## src/rtl/cpu_core_mc_if.sv

```systemverilog
`default_nettype none
// ============================================================================
//  Module   : cpu_core_mc_if
//  Purpose  : Instruction-memory fetch bus (req/valid handshake) between
//             cpu_core_mc (master) and the instruction memory (slave).
//  Revision : 1.0 - initial release
// ============================================================================
interface cpu_core_mc_if #(
  parameter int PC_WIDTH = 8
);
  logic                imem_req;
  logic [PC_WIDTH-1:0] imem_addr;
  logic                imem_valid;
  logic [15:0]         imem_rdata;

  modport master (
    output imem_req,
    output imem_addr,
    input  imem_valid,
    input  imem_rdata
  );

  modport slave (
    input  imem_req,
    input  imem_addr,
    output imem_valid,
    output imem_rdata
  );
endinterface
`default_nettype wire

```

## src/rtl/cpu_core_mc.sv

```systemverilog
`default_nettype none
// ============================================================================
//  Module   : cpu_core_mc
//  Purpose  : Multi-cycle CPU core. Fetches 16-bit instructions over a
//             req/valid bus, executes against 8 registers, drives an output
//             port with a valid strobe, zero/carry flags and a halt state.
//  Revision : 1.0 - initial release
// ============================================================================
module cpu_core_mc #(
  parameter int DATA_WIDTH = 8,
  parameter int PC_WIDTH   = 8
) (
  input  logic                  clk,
  input  logic                  rst,
  cpu_core_mc_if.master         imem,
  output logic [DATA_WIDTH-1:0] core_output,
  output logic                  out_valid,
  output logic                  halted,
  output logic                  flag_z,
  output logic                  flag_c,
  output logic                  illegal
);

  localparam logic [1:0] c_FETCH  = 2'd0;
  localparam logic [1:0] c_WAIT   = 2'd1;
  localparam logic [1:0] c_EXEC   = 2'd2;
  localparam logic [1:0] c_HALTED = 2'd3;

  localparam logic [3:0] c_OP_ADD  = 4'd1;
  localparam logic [3:0] c_OP_SUB  = 4'd2;
  localparam logic [3:0] c_OP_AND  = 4'd3;
  localparam logic [3:0] c_OP_OR   = 4'd4;
  localparam logic [3:0] c_OP_XOR  = 4'd5;
  localparam logic [3:0] c_OP_ADDI = 4'd6;
  localparam logic [3:0] c_OP_LDI  = 4'd7;
  localparam logic [3:0] c_OP_OUT  = 4'd8;
  localparam logic [3:0] c_OP_JMP  = 4'd9;
  localparam logic [3:0] c_OP_BEQZ = 4'd10;
  localparam logic [3:0] c_OP_HALT = 4'd15;

  logic [1:0]            r_state;
  logic [PC_WIDTH-1:0]   r_pc;
  logic [15:0]           r_ir;
  logic [DATA_WIDTH-1:0] r_regs [0:7];
  logic [DATA_WIDTH-1:0] r_out;
  logic                  r_out_valid;
  logic                  r_halted;
  logic                  r_flag_z;
  logic                  r_flag_c;
  logic                  r_illegal;

  // Instruction fields
  logic [3:0]            w_op;
  logic [2:0]            w_rd;
  logic [2:0]            w_rs1;
  logic [2:0]            w_rs2;
  logic [DATA_WIDTH-1:0] w_a;
  logic [DATA_WIDTH-1:0] w_b;
  logic [DATA_WIDTH-1:0] w_d;
  logic [DATA_WIDTH-1:0] w_simm;
  logic [DATA_WIDTH-1:0] w_zimm;
  logic [PC_WIDTH-1:0]   w_target;

  assign w_op     = r_ir[15:12];
  assign w_rd     = r_ir[11:9];
  assign w_rs1    = r_ir[8:6];
  assign w_rs2    = r_ir[5:3];
  assign w_a      = r_regs[w_rs1];
  assign w_b      = r_regs[w_rs2];
  assign w_d      = r_regs[w_rd];
  assign w_simm   = DATA_WIDTH'(signed'(r_ir[5:0]));
  assign w_zimm   = DATA_WIDTH'(r_ir[8:0]);
  assign w_target = r_ir[PC_WIDTH-1:0];

  // ALU / writeback decode; the extra top bit of w_ext carries out or borrows
  logic [DATA_WIDTH:0]   w_ext;
  logic [DATA_WIDTH-1:0] w_res;
  logic                  w_we;
  logic                  w_c_next;
  logic                  w_illegal_op;
  logic [PC_WIDTH-1:0]   w_pc_next;

  // Combinational execute datapath for the instruction held in IR
  always_comb begin
    w_ext        = '0;
    w_res        = '0;
    w_we         = 1'b0;
    w_c_next     = r_flag_c;
    w_illegal_op = 1'b0;
    w_pc_next    = r_pc + PC_WIDTH'(1);
    case (w_op)
      c_OP_ADD: begin
        w_ext = {1'b0, w_a} + {1'b0, w_b};
        w_res = w_ext[DATA_WIDTH-1:0]; w_c_next = w_ext[DATA_WIDTH]; w_we = 1'b1;
      end
      c_OP_SUB: begin
        w_ext = {1'b0, w_a} - {1'b0, w_b};
        w_res = w_ext[DATA_WIDTH-1:0]; w_c_next = w_ext[DATA_WIDTH]; w_we = 1'b1;
      end
      c_OP_AND:  begin w_res = w_a & w_b; w_c_next = 1'b0; w_we = 1'b1; end
      c_OP_OR:   begin w_res = w_a | w_b; w_c_next = 1'b0; w_we = 1'b1; end
      c_OP_XOR:  begin w_res = w_a ^ w_b; w_c_next = 1'b0; w_we = 1'b1; end
      c_OP_ADDI: begin
        w_ext = {1'b0, w_a} + {1'b0, w_simm};
        w_res = w_ext[DATA_WIDTH-1:0]; w_c_next = w_ext[DATA_WIDTH]; w_we = 1'b1;
      end
      c_OP_LDI:  begin w_res = w_zimm; w_c_next = 1'b0; w_we = 1'b1; end
      c_OP_JMP:  w_pc_next = w_target;
      c_OP_BEQZ: if (w_d == '0) w_pc_next = w_target;
      4'd11, 4'd12, 4'd13, 4'd14: w_illegal_op = 1'b1;
      default: ;
    endcase
  end

  // Fetch/wait/execute sequencer with register file, flag and output state
  always_ff @(posedge clk) begin
    if (rst) begin
      r_state     <= c_FETCH;
      r_pc        <= '0;
      r_ir        <= '0;
      r_out       <= '0;
      r_out_valid <= 1'b0;
      r_halted    <= 1'b0;
      r_flag_z    <= 1'b0;
      r_flag_c    <= 1'b0;
      r_illegal   <= 1'b0;
      for (int i = 0; i < 8; i++) r_regs[i] <= '0;
    end else begin
      r_out_valid <= 1'b0;
      r_illegal   <= 1'b0;
      case (r_state)
        c_FETCH: r_state <= c_WAIT;
        c_WAIT: begin
          if (imem.imem_valid) begin
            r_ir    <= imem.imem_rdata;
            r_state <= c_EXEC;
          end
        end
        c_EXEC: begin
          r_pc <= w_pc_next;
          if (w_we) begin
            r_regs[w_rd] <= w_res;
            r_flag_z     <= (w_res == '0);
            r_flag_c     <= w_c_next;
          end
          if (w_op == c_OP_OUT) begin
            r_out       <= w_a;
            r_out_valid <= 1'b1;
          end
          r_illegal <= w_illegal_op;
          if (w_op == c_OP_HALT) begin
            r_halted <= 1'b1;
            r_state  <= c_HALTED;
          end else begin
            r_state  <= c_FETCH;
          end
        end
        default: r_state <= c_HALTED;
      endcase
    end
  end

  // Request is masked while reset is held so no fetch escapes during reset
  assign imem.imem_req  = (r_state == c_FETCH) & ~rst;
  assign imem.imem_addr = r_pc;
  assign core_output    = r_out;
  assign out_valid      = r_out_valid;
  assign halted         = r_halted;
  assign flag_z         = r_flag_z;
  assign flag_c         = r_flag_c;
  assign illegal        = r_illegal;

endmodule
`default_nettype wire

```

## src/flat_wrapper.sv

```systemverilog
// flat-port wrapper written by rule: the top's interface ports become plain ports
module cpu_core_mc_flat 
#(
  parameter int DATA_WIDTH = 8,
  parameter int PC_WIDTH   = 8
)
  (clk, rst, core_output, out_valid, halted, flag_z, flag_c, illegal, imem_imem_req, imem_imem_addr, imem_imem_valid, imem_imem_rdata);
  cpu_core_mc_if #(.PC_WIDTH(PC_WIDTH)) imem_i ();
  input  logic clk;
  input  logic rst;
  output logic [DATA_WIDTH-1:0] core_output;
  output logic out_valid;
  output logic halted;
  output logic flag_z;
  output logic flag_c;
  output logic illegal;
  output wire logic [$bits(imem_i.imem_req)-1:0] imem_imem_req;
  output wire logic [$bits(imem_i.imem_addr)-1:0] imem_imem_addr;
  input wire logic [$bits(imem_i.imem_valid)-1:0] imem_imem_valid;
  input wire logic [$bits(imem_i.imem_rdata)-1:0] imem_imem_rdata;
  assign imem_imem_req = imem_i.imem_req;
  assign imem_imem_addr = imem_i.imem_addr;
  assign imem_i.imem_valid = imem_imem_valid;
  assign imem_i.imem_rdata = imem_imem_rdata;
  cpu_core_mc #(.DATA_WIDTH(DATA_WIDTH), .PC_WIDTH(PC_WIDTH)) u_core (.clk(clk), .rst(rst), .imem(imem_i), .core_output(core_output), .out_valid(out_valid), .halted(halted), .flag_z(flag_z), .flag_c(flag_c), .illegal(illegal));
endmodule
```

## config.mk

```make
export PLATFORM = asap7
export DESIGN_NAME = cpu_core_mc_flat
export DESIGN_NICKNAME = d
export VERILOG_FILES = /design/src/rtl/cpu_core_mc_if.sv /design/src/rtl/cpu_core_mc.sv /design/src/flat_wrapper.sv
export SDC_FILE = /design/constraint.sdc
export NUM_CORES = 1
export LEC_CHECK = 0
export ABC_AREA = 1
export BUFFER_PORTS_ARGS = -buffer_cell BUFx4_ASAP7_75t_R
export CAP_MARGIN = 0
export CORE_MARGIN = 1
export CORE_UTILIZATION = 45
export CORNER = BC
export DETAILED_ROUTE_END_ITERATION = 10
export GPL_ROUTABILITY_DRIVEN = 0
export PLACE_DENSITY_LB_ADDON = 0.08
export SLEW_MARGIN = 20
export SYNTH_ARGS = -nofsm -noshare
export SYNTH_HDL_FRONTEND = slang
export SYNTH_SLANG_ARGS = --single-unit
```

## constraint.sdc

```tcl
# times in ps, capacitances in fF
create_clock -name clk -period 370 [get_ports clk]
set_input_delay 74 -clock clk [delete_from_list [all_inputs] [get_ports clk]]
set_output_delay 74 -clock clk [all_outputs]
set_load 1 [all_outputs]
```

After elaboration in Yosys (flattened, before gate mapping)

Memory sizes are Yosys's and may differ from the RTL's. A register that Yosys moved wholly into a read port is not among the register bits.
Cells that the tools add are included.

Register bits: 39
RAM bits: 64
Bits of input ports: 19
Output and inout bits: 22
Memories kept: 1

Memories:

| memory        | depth | bits a word | read ports | clocked after memory_dff | write ports | RTL line          | text |
|---|---|---|---|---|---|---|---|
| u_core.r_regs | 8     | 8           | 3          | 3                        | 8           | cpu_core_mc.sv:44 | `logic [DATA_WIDTH-1:0] r_regs [0:7];` |

$add $sub $neg: 4
Equality and inequality tests: 18
Mux-type cells: 25
Bitwise gates (word level): 6
Reductions and logical operators: 14

Operator list:

| operator            | count |
|---|---|
| $pmux 8 s7          | 1 |
| $eq 4x4->1 const B  | 8 |
| $mux 3              | 7 |
| $add 8x8->9         | 2 |
| $eq 4x3->1 const B  | 4 |
| $logic_not 8->1     | 2 |
| $mux 8              | 2 |
| $pmux 8 s2          | 1 |
| $mux 1              | 10 |
| $sub 8x8->9         | 1 |
| $add 8x1->8 const B | 1 |
| $and 8x8->8         | 1 |
| $eq 4x2->1 const B  | 2 |
| $or 8x8->8          | 1 |
| $reduce_and 2->1    | 4 |
| $reduce_or 4->1     | 2 |
| $reduce_or 8->1     | 1 |
| $xor 8x8->8         | 1 |
| $reduce_or 7->1     | 1 |
| $pmux 2 s3          | 1 |
| $eq 4x1->1 const B  | 1 |
| $mux 2              | 2 |
| $pmux 1 s4          | 1 |
| $reduce_bool 4->1   | 1 |
| other kinds (8)     | 9 |

Depth between registers and ports, before layout

Gate-level depths: netlist (run 1).

Word-level depth: 9
Gate-level depth with buffers: 24

Worst setup path after synthesis (run 1)

OpenSTA, ideal clock, no wires.

Path type: reg2reg
Start point: register (tool-made name)
End point: register u_core.r_flag_z (netlist: u_core.flag_z)
Library setup time: 14.2 ps
Arrival: 392.8 ps
Required time: 355.8 ps
Path slack: -37.0 ps
Cell stages (with the launch flop): 22
Buffers on the path: 2
Clock period less this slack: 407.0 ps
Cells stage by stage: DFFHQNx1 INVx2 BUFx3 BUFx3 AOI211x1 OAI21x1 NAND2x1 AND2x2 FAx1 INVx1 FAx1 AOI22x1 OA21x2 AND3x1 NAND2x1 NOR2x1 NAND2x1 NOR2x1 NAND2x1 NOR2x1 NAND3x1 AOI21x1

RTL lines:

| element              | RTL line           | text |
|---|---|---|
| to (signal assigned) | cpu_core_mc.sv:143 | `r_flag_z <= (w_res == '0);` |
| to (decl)            | cpu_core_mc.sv:48  | `logic r_flag_z;` |

==> impl_results.md, run 1 <==
* CTS tree: done
* Iter 0 DRT Violations at around 150
* Vias per inst at 7.66
* Main flop type after synthesis: DFFHQNx1
* Pleak at 0.0882 uW
* CP Capture Type: flip-flop
* Unrepaired setup endpoints after global routing: true
* Fin crit share at 99.1%
* First-pass GRT wire length at 4650 um
* WP data arrival at roughly 420 ps
* CTS buffer count at 9
* IO Count at 41
* M4 WL at 255 um
* DRT M2 WL at 1350 um
* Antenna-violating nets left at 0
* Startpoint type of the worst setup path: flip-flop
* Starting density of the core at ~46%
* Via count at 9387
* Share of cells above drive strength 1 at 22.5%
* Yosys warns at 1
* Final setup skew at between 6 and 7 ps
* Post-synth top area cell: DFFHQNx1
* Maximum vdd drop at 0.00361 V
* FP Rows at 60
* Latest clock arrival within the worst-skew pair at 54 ps
* Register area share after synthesis at a little over a quarter
* Critical path peak fanout at 14
* Avg Cell Area, Syn at 0.119 um2
* # hold bufs at CTS at 0
* GRT Residual Overflow at 0
* Setup WS post-layout at 3.33 ps
* Longest Clk Path Bufs at 2
* Setup Viol. Count Final at 0
* Syn nets at 1056
* Die area at between 300 and 400 um2
* Max Freq at 2730 MHz
* Final min period at 367 ps
* H-tree depth at 3
* Max_cap viols at 0
* Die W at between 15 and 20 um
* GRT Total Usage at roughly 11%
* M3 routed WL at approximately 1500 um
* Root Driver: BUFx4
* Count leader, synth: INVx1
* Fillers at around 1400
* Critical Path RT at about 420 ps
* Synth async-reset ratio at 0%
* Clk sinks at 112
* FF-to-FF path depth at 19
* Hold Crit Depth at 1
* Fin util at 50.7%
* Pwr/cell area at 8150 mW/mm2
* Worst-path clk slew at 28 ps
* Top sig layer: M5
* Syn Std Cell Area at 122 um2
* WL per Instance at 2.56 um
* Status: finished, final reports clean
* Synth-to-layout area growth at 10.1%
* Final nets at 1125
* Yosys cell types at 38
* Synth top cells by count: 142 x INVx1, 126 x NOR2x1, 112 x DFFHQNx1, 112 x NAND2x1, 84 x OAI21x1
* Routed WL at 3140 um
* Worst Hold Class: reg2reg
* DIE HEIGHT at 18.5 um
* Post-synthesis register bit count at 112
* Vias in the first global route at 8032
* CP Class: reg2reg
* Largest net degree at the start of global routing at 23
* Ant. Diodes at 0
* Max-slew violations at 0
* Relative slew slack at 71.8%
* Dpl ws at -0.412 ps
* Multi-input gate area at 79.1 um2
* Slew @ Worst Pin at 90.3 ps
* First-pass DRT Iterations at 2
* Register area at roughly 33 um2
* Core outline area at 266 um2
* Final Hold Viols at 0
* Detail Placement HPWL at 2510 um
* Post-synth top area share at a little over a quarter
* Drc violations at 0
* Buffers on Ports at 40
* Cells after Synth at between 1000 and 1500
* Top cells by area, synth: DFFHQNx1 27%, NOR2x1 9.0%, NAND2x1 8.0%, OAI21x1 8.0%, AOI21x1 7.1%
* Hold_ws at 42.3 ps
-- flip-flops by register name, summed over array words and instances, names as in the netlist, named ones only --
register,cells
u_core.r_state,2
u_core.flag_z,1
u_core.core_output,8
u_core.r_ir,16
u_core.illegal,1
u_core.flag_c,1
u_core.halted,1
u_core.r_regs,64
u_core.out_valid,1
u_core.imem.imem_addr,8
-- timing repair --
item,4_1_cts,5_1_grt
gates resized for setup,0,7
hold endpoints to repair,0,0
pin swaps,0,12
setup buffers,1,21
setup endpoints to repair,7,25
-- power by group --
group | leakage [uW] | total, uW | internal, uW | switching, uW
registers | 0.0184 | 486 | 470 | 15.8
logic | 0.0680 | 306 | 118 | 188
clock network | 0.00179 | 305 | 115 | 191
total | 0.0882 | 1100 | 703 | 395
-- cell type report --
cell class	count	area share, %
clock inverters	6	1.15
multi-input cells	728	58.7
inverters	151	5.11
well taps	120	2.60
repair buffers	99	7.20
clock buffers	10	1.01
flip-flops and latches	112	24.2
-- critical path, stage by stage, from the launching register on --
cell and delay [ps]:
DFFHQNx1 45, BUFx3 29, NOR2x1 13, OAI21x1 13, AOI21x1 13, NOR2x1 16
INVx2 8, NAND2x1 13, INVx1 12, FAx1 18, INVx1 16, FAx1 24
INVx1 24, NAND3x1 21, AO21x1 17, AOI21x1 10, NAND3x1 24, NOR2x1 18
NAND3x1 17, AOI21x1 10
-- layout by cell type (no fill, tap or decap), drive strengths merged --
cell type and n:
AND2 23, AND3 40, AND4 9, AND5 2, AO21 50, AO22 19, AO221 2, AOI21 74
AOI211 9, AOI22 2, AOI221 1, BUF 109, CKINVDC 4, DFFHQN 112, FA 5, INV 153
MAJ 3, NAND2 115, NAND3 17, NOR2 136, NOR3 6, OA21 38, OA211 20, OAI21 84
OAI22 46, OR2 4, OR4 3, OR5 1, XNOR2 5, XOR2 14
-- stage by stage --
stage,instance area [um2],total power [uW],instances,setup TNS [ps]
2_1_floorplan,123,753,1032,-20.4
3_3_place_gp,130,795,1188,0
3_5_place_dp,130,795,1188,-0.412
4_1_cts,133,1080,1205,0
5_1_grt,135,1130,1226,-103
6_report,135,1100,1226,0
-- per-layer routing --
metal  up-vias  track usage (%)
M2        5297             28.6
M4          36             1.90
M7           -                0
M1        3580                -
M5           0             1.52
M6           0                0
M3         474             21.4
-- kinds of logic after synthesis --
logic type | synth area share (%)
adders and majority gates | 1.16
xor gates and xnor gates | 2.49
and+or+nand+nor | 27.7
DFF | 26.7
AOI/OAI and AO/OA | 33.1
buffers and inverters | 8.79
-- worst paths after layout --
check	start	endpoint	slack, ps
setup / recovery	flip-flop	u_core.flag_z	3
hold / removal	u_core.r_regs[7][7]	u_core.r_regs[7][7]	42
setup reg to reg	flip-flop	u_core.flag_z	3
hold reg to reg	u_core.r_regs[7][7]	u_core.r_regs[7][7]	42
Power figures use the tool's default switching activity.
==> inputs of run 2 (changes only) <==
CORE_ASPECT_RATIO = 1.4   (was default)
CTS_BUF_LIST = BUFx4_ASAP7_75t_R   (was default)
==> run 2 against run 1 <==
Against the previous run: total power decreased by 5.7%; clock skew decreased by 0.81 ps; maximum frequency up 2.0%; clock-buffer cell count did not move; non-clock buffer count is 2 lower.
==> impl_results.md, run 2 (same netlist as run 1, synthesis figures left out) <==
* Drc violations at 0
* M2 Resource Use GR at between 20% and 30%
* Iter 0 DRT Violations at 127
* Die W at between 15 and 20 um
* GR Util M3 at ~28%
* Synth-to-layout area growth at 9.90%
* Via count at 9162
* Setup crit end: u_core.flag_z
* Placed cell area at 130 um2
* Root Driver: BUFx4
* CP peak stage delay at 45 ps
* Setup Viol. Count Final at 0
* Cell Chain, Critical Path: BUFx6f > INVx6 > BUFx4f > NAND2x1 > NAND2x1 > AOI21x1 > NOR2x2 > FAx1 > AOI22x1 > OA21x2 > AND3x1 > NAND2x1 > NOR2x2 > NAND2x1 > NOR2x1 > NAND2x1 > NOR2x1 > NAND3x1 > AOI21x1
* Slew @ Worst Pin at 97.7 ps
* WP data arrival at about 400 ps
* Relative slew slack at 69.5%
* GR Util M4 at around 1.3%
* Most used routing layer: M3
* Commonest non-fill, non-tap cell in the layout: INVx1
* CTS buffer count at 9
* Routed WL at between 3000 and 4000 um
* RR Endpoint: u_core.flag_z
* Placed cell count at 1212
* Starting density of the core at 46.0%
* Top cell by count, worst path: NAND2x1
* CP max-delay cell: DFFHQNx1
* Post-Layout Cell Count at 1246
* FF-to-FF path depth at 19
* IO Count at 41
* Most frequent cells in the layout: 139 x INVx1, 125 x NOR2x1, 112 x DFFHQNx1
* Die area at 343 um2
* Register area at between 30 and 40 um2
* Largest register by flop count: u_core.r_regs
* Core outline area at 266 um2
* Share of cells above drive strength 1 at a little under a quarter
* Max_cap viols at 0
* Largest net degree at the start of global routing at 31
* Vias per inst at 7.35
* DIE HEIGHT at 21.5 um
* Detail Placement HPWL at between 2000 and 3000 um
* Maximum vdd drop at 0.00250 V
* Worst Hold Class: reg2reg
* Multi-input gate area at 79.2 um2
* Longest Clk Path Bufs at 2
* Final nets at 1123
* First-pass GRT wire length at 4710 um
* CP Capture Type: flip-flop
* Fillers at 1490
* Max-slew violations at 0
* Pleak at 0.0880 uW
* WL per Instance at 2.56 um
* First-pass DRT Iterations at 5
* Unrepaired setup endpoints after global routing: true
* Worst-path clk slew at 26 ps
* CTS tree: done
* Hold_ws at 41.8 ps
* Ant. Diodes at 0
* Startpoint type of the worst setup path: flip-flop
* Antenna-violating nets left at 0
* Critical path peak fanout at 21
* Reg2Reg Setup Slack at between 10 and 15 ps
* Buffers on Ports at 40
* Pwr/cell area at 7690 mW/mm2
* FP Rows at 71
* Clk sinks at 112
* Largest register FFs at 64
* Design Area, Final at 135 um2
* Final setup skew at ~5.2 ps
* Status: finished, final reports clean
* Final min period at 360 ps
* CP Class: reg2reg
* Latest clock arrival within the worst-skew pair at 54 ps
* GRT Total Usage at 11.4%
* Critical Path RT at 411 ps
* Fin crit share at 97.2%
* Max Freq at 2780 MHz
* Vias in the first global route at between 8000 and 9000
* H-tree depth at 3
* Final Hold Viols at 0
* GRT Residual Overflow at 0
* Regs by FF count: u_core.r_regs x64, u_core.r_ir x16
* Fin util at around half
[run 2: stage by stage]
step	setup WS [ps]	power (uW)	TNS, ps
final	10.5	1030	0
after global routing	-3.99	1060	-3.99
after CTS	1.11	1030	0
after detailed placement	-1.04	796	-1.04
after global placement	1.16	796	0
after floorplan	-20.4	753	-20.4
[run 2: layout make-up]
| type | count | area share, % |
|---|---|---|
| clock inverter | 6 | 0.694 |
| timing repair buffer | 97 | 7.24 |
| sequential | 112 | 24.3 |
| multi-input combinational | 728 | 58.9 |
| clock buffer | 10 | 0.759 |
| tap | 142 | 3.08 |
| inverter | 151 | 5.10 |
[run 2: worst min path at each step]
stage,start,end,slack [ps],cells past startpoint
after global routing,imem_imem_rdata[2],u_core.r_ir[2],41,2
after detailed placement,u_core.r_regs[7][7],u_core.r_regs[7][7],41,1
final,u_core.r_regs[7][7],u_core.r_regs[7][7],42,1
after floorplan,u_core.r_regs[6][0],u_core.r_regs[6][0],39,1
after global placement,u_core.r_regs[7][7],u_core.r_regs[7][7],41,1
after CTS,u_core.r_regs[7][7],u_core.r_regs[7][7],41,1
[run 2: power breakdown]
group / total [uW] / leakage (uW) / switching (uW) / internal, uW
clock network: 244 / 0.00114 / 168 / 76.0
registers: 486 / 0.0184 / 16.1 / 470
logic: 305 / 0.0684 / 188 / 117
[run 2: worst max-delay path: cells and delay by family, from the launching register on]
family          cells  cell delay, ps
compound gates      4              59
fa+ha+maj           1              43
buf+inv             3              53
flops               1              45
simple gates       11             133
[run 2: metal layers]
| metal | part of all wire [%] | wire length [um] |
|---|---|---|
| M4 | 4.0 | 128 |
| M5 | 2.0 | 64 |
| M3 | 58 | 1860 |
| M6 | 0 | 0 |
| M2 | 35 | 1130 |
| M7 | 0 | 0 |
[run 2: timing repair]
| item | in CTS | in global routing |
|---|---|---|
| hold buffers | 0 | 0 |
| setup endpoints to repair | 5 | 15 |
| pin swaps | 1 | 15 |
| gates cloned | 0 | 0 |
| setup buffers | 0 | 18 |
| resized for setup | 1 | 12 |
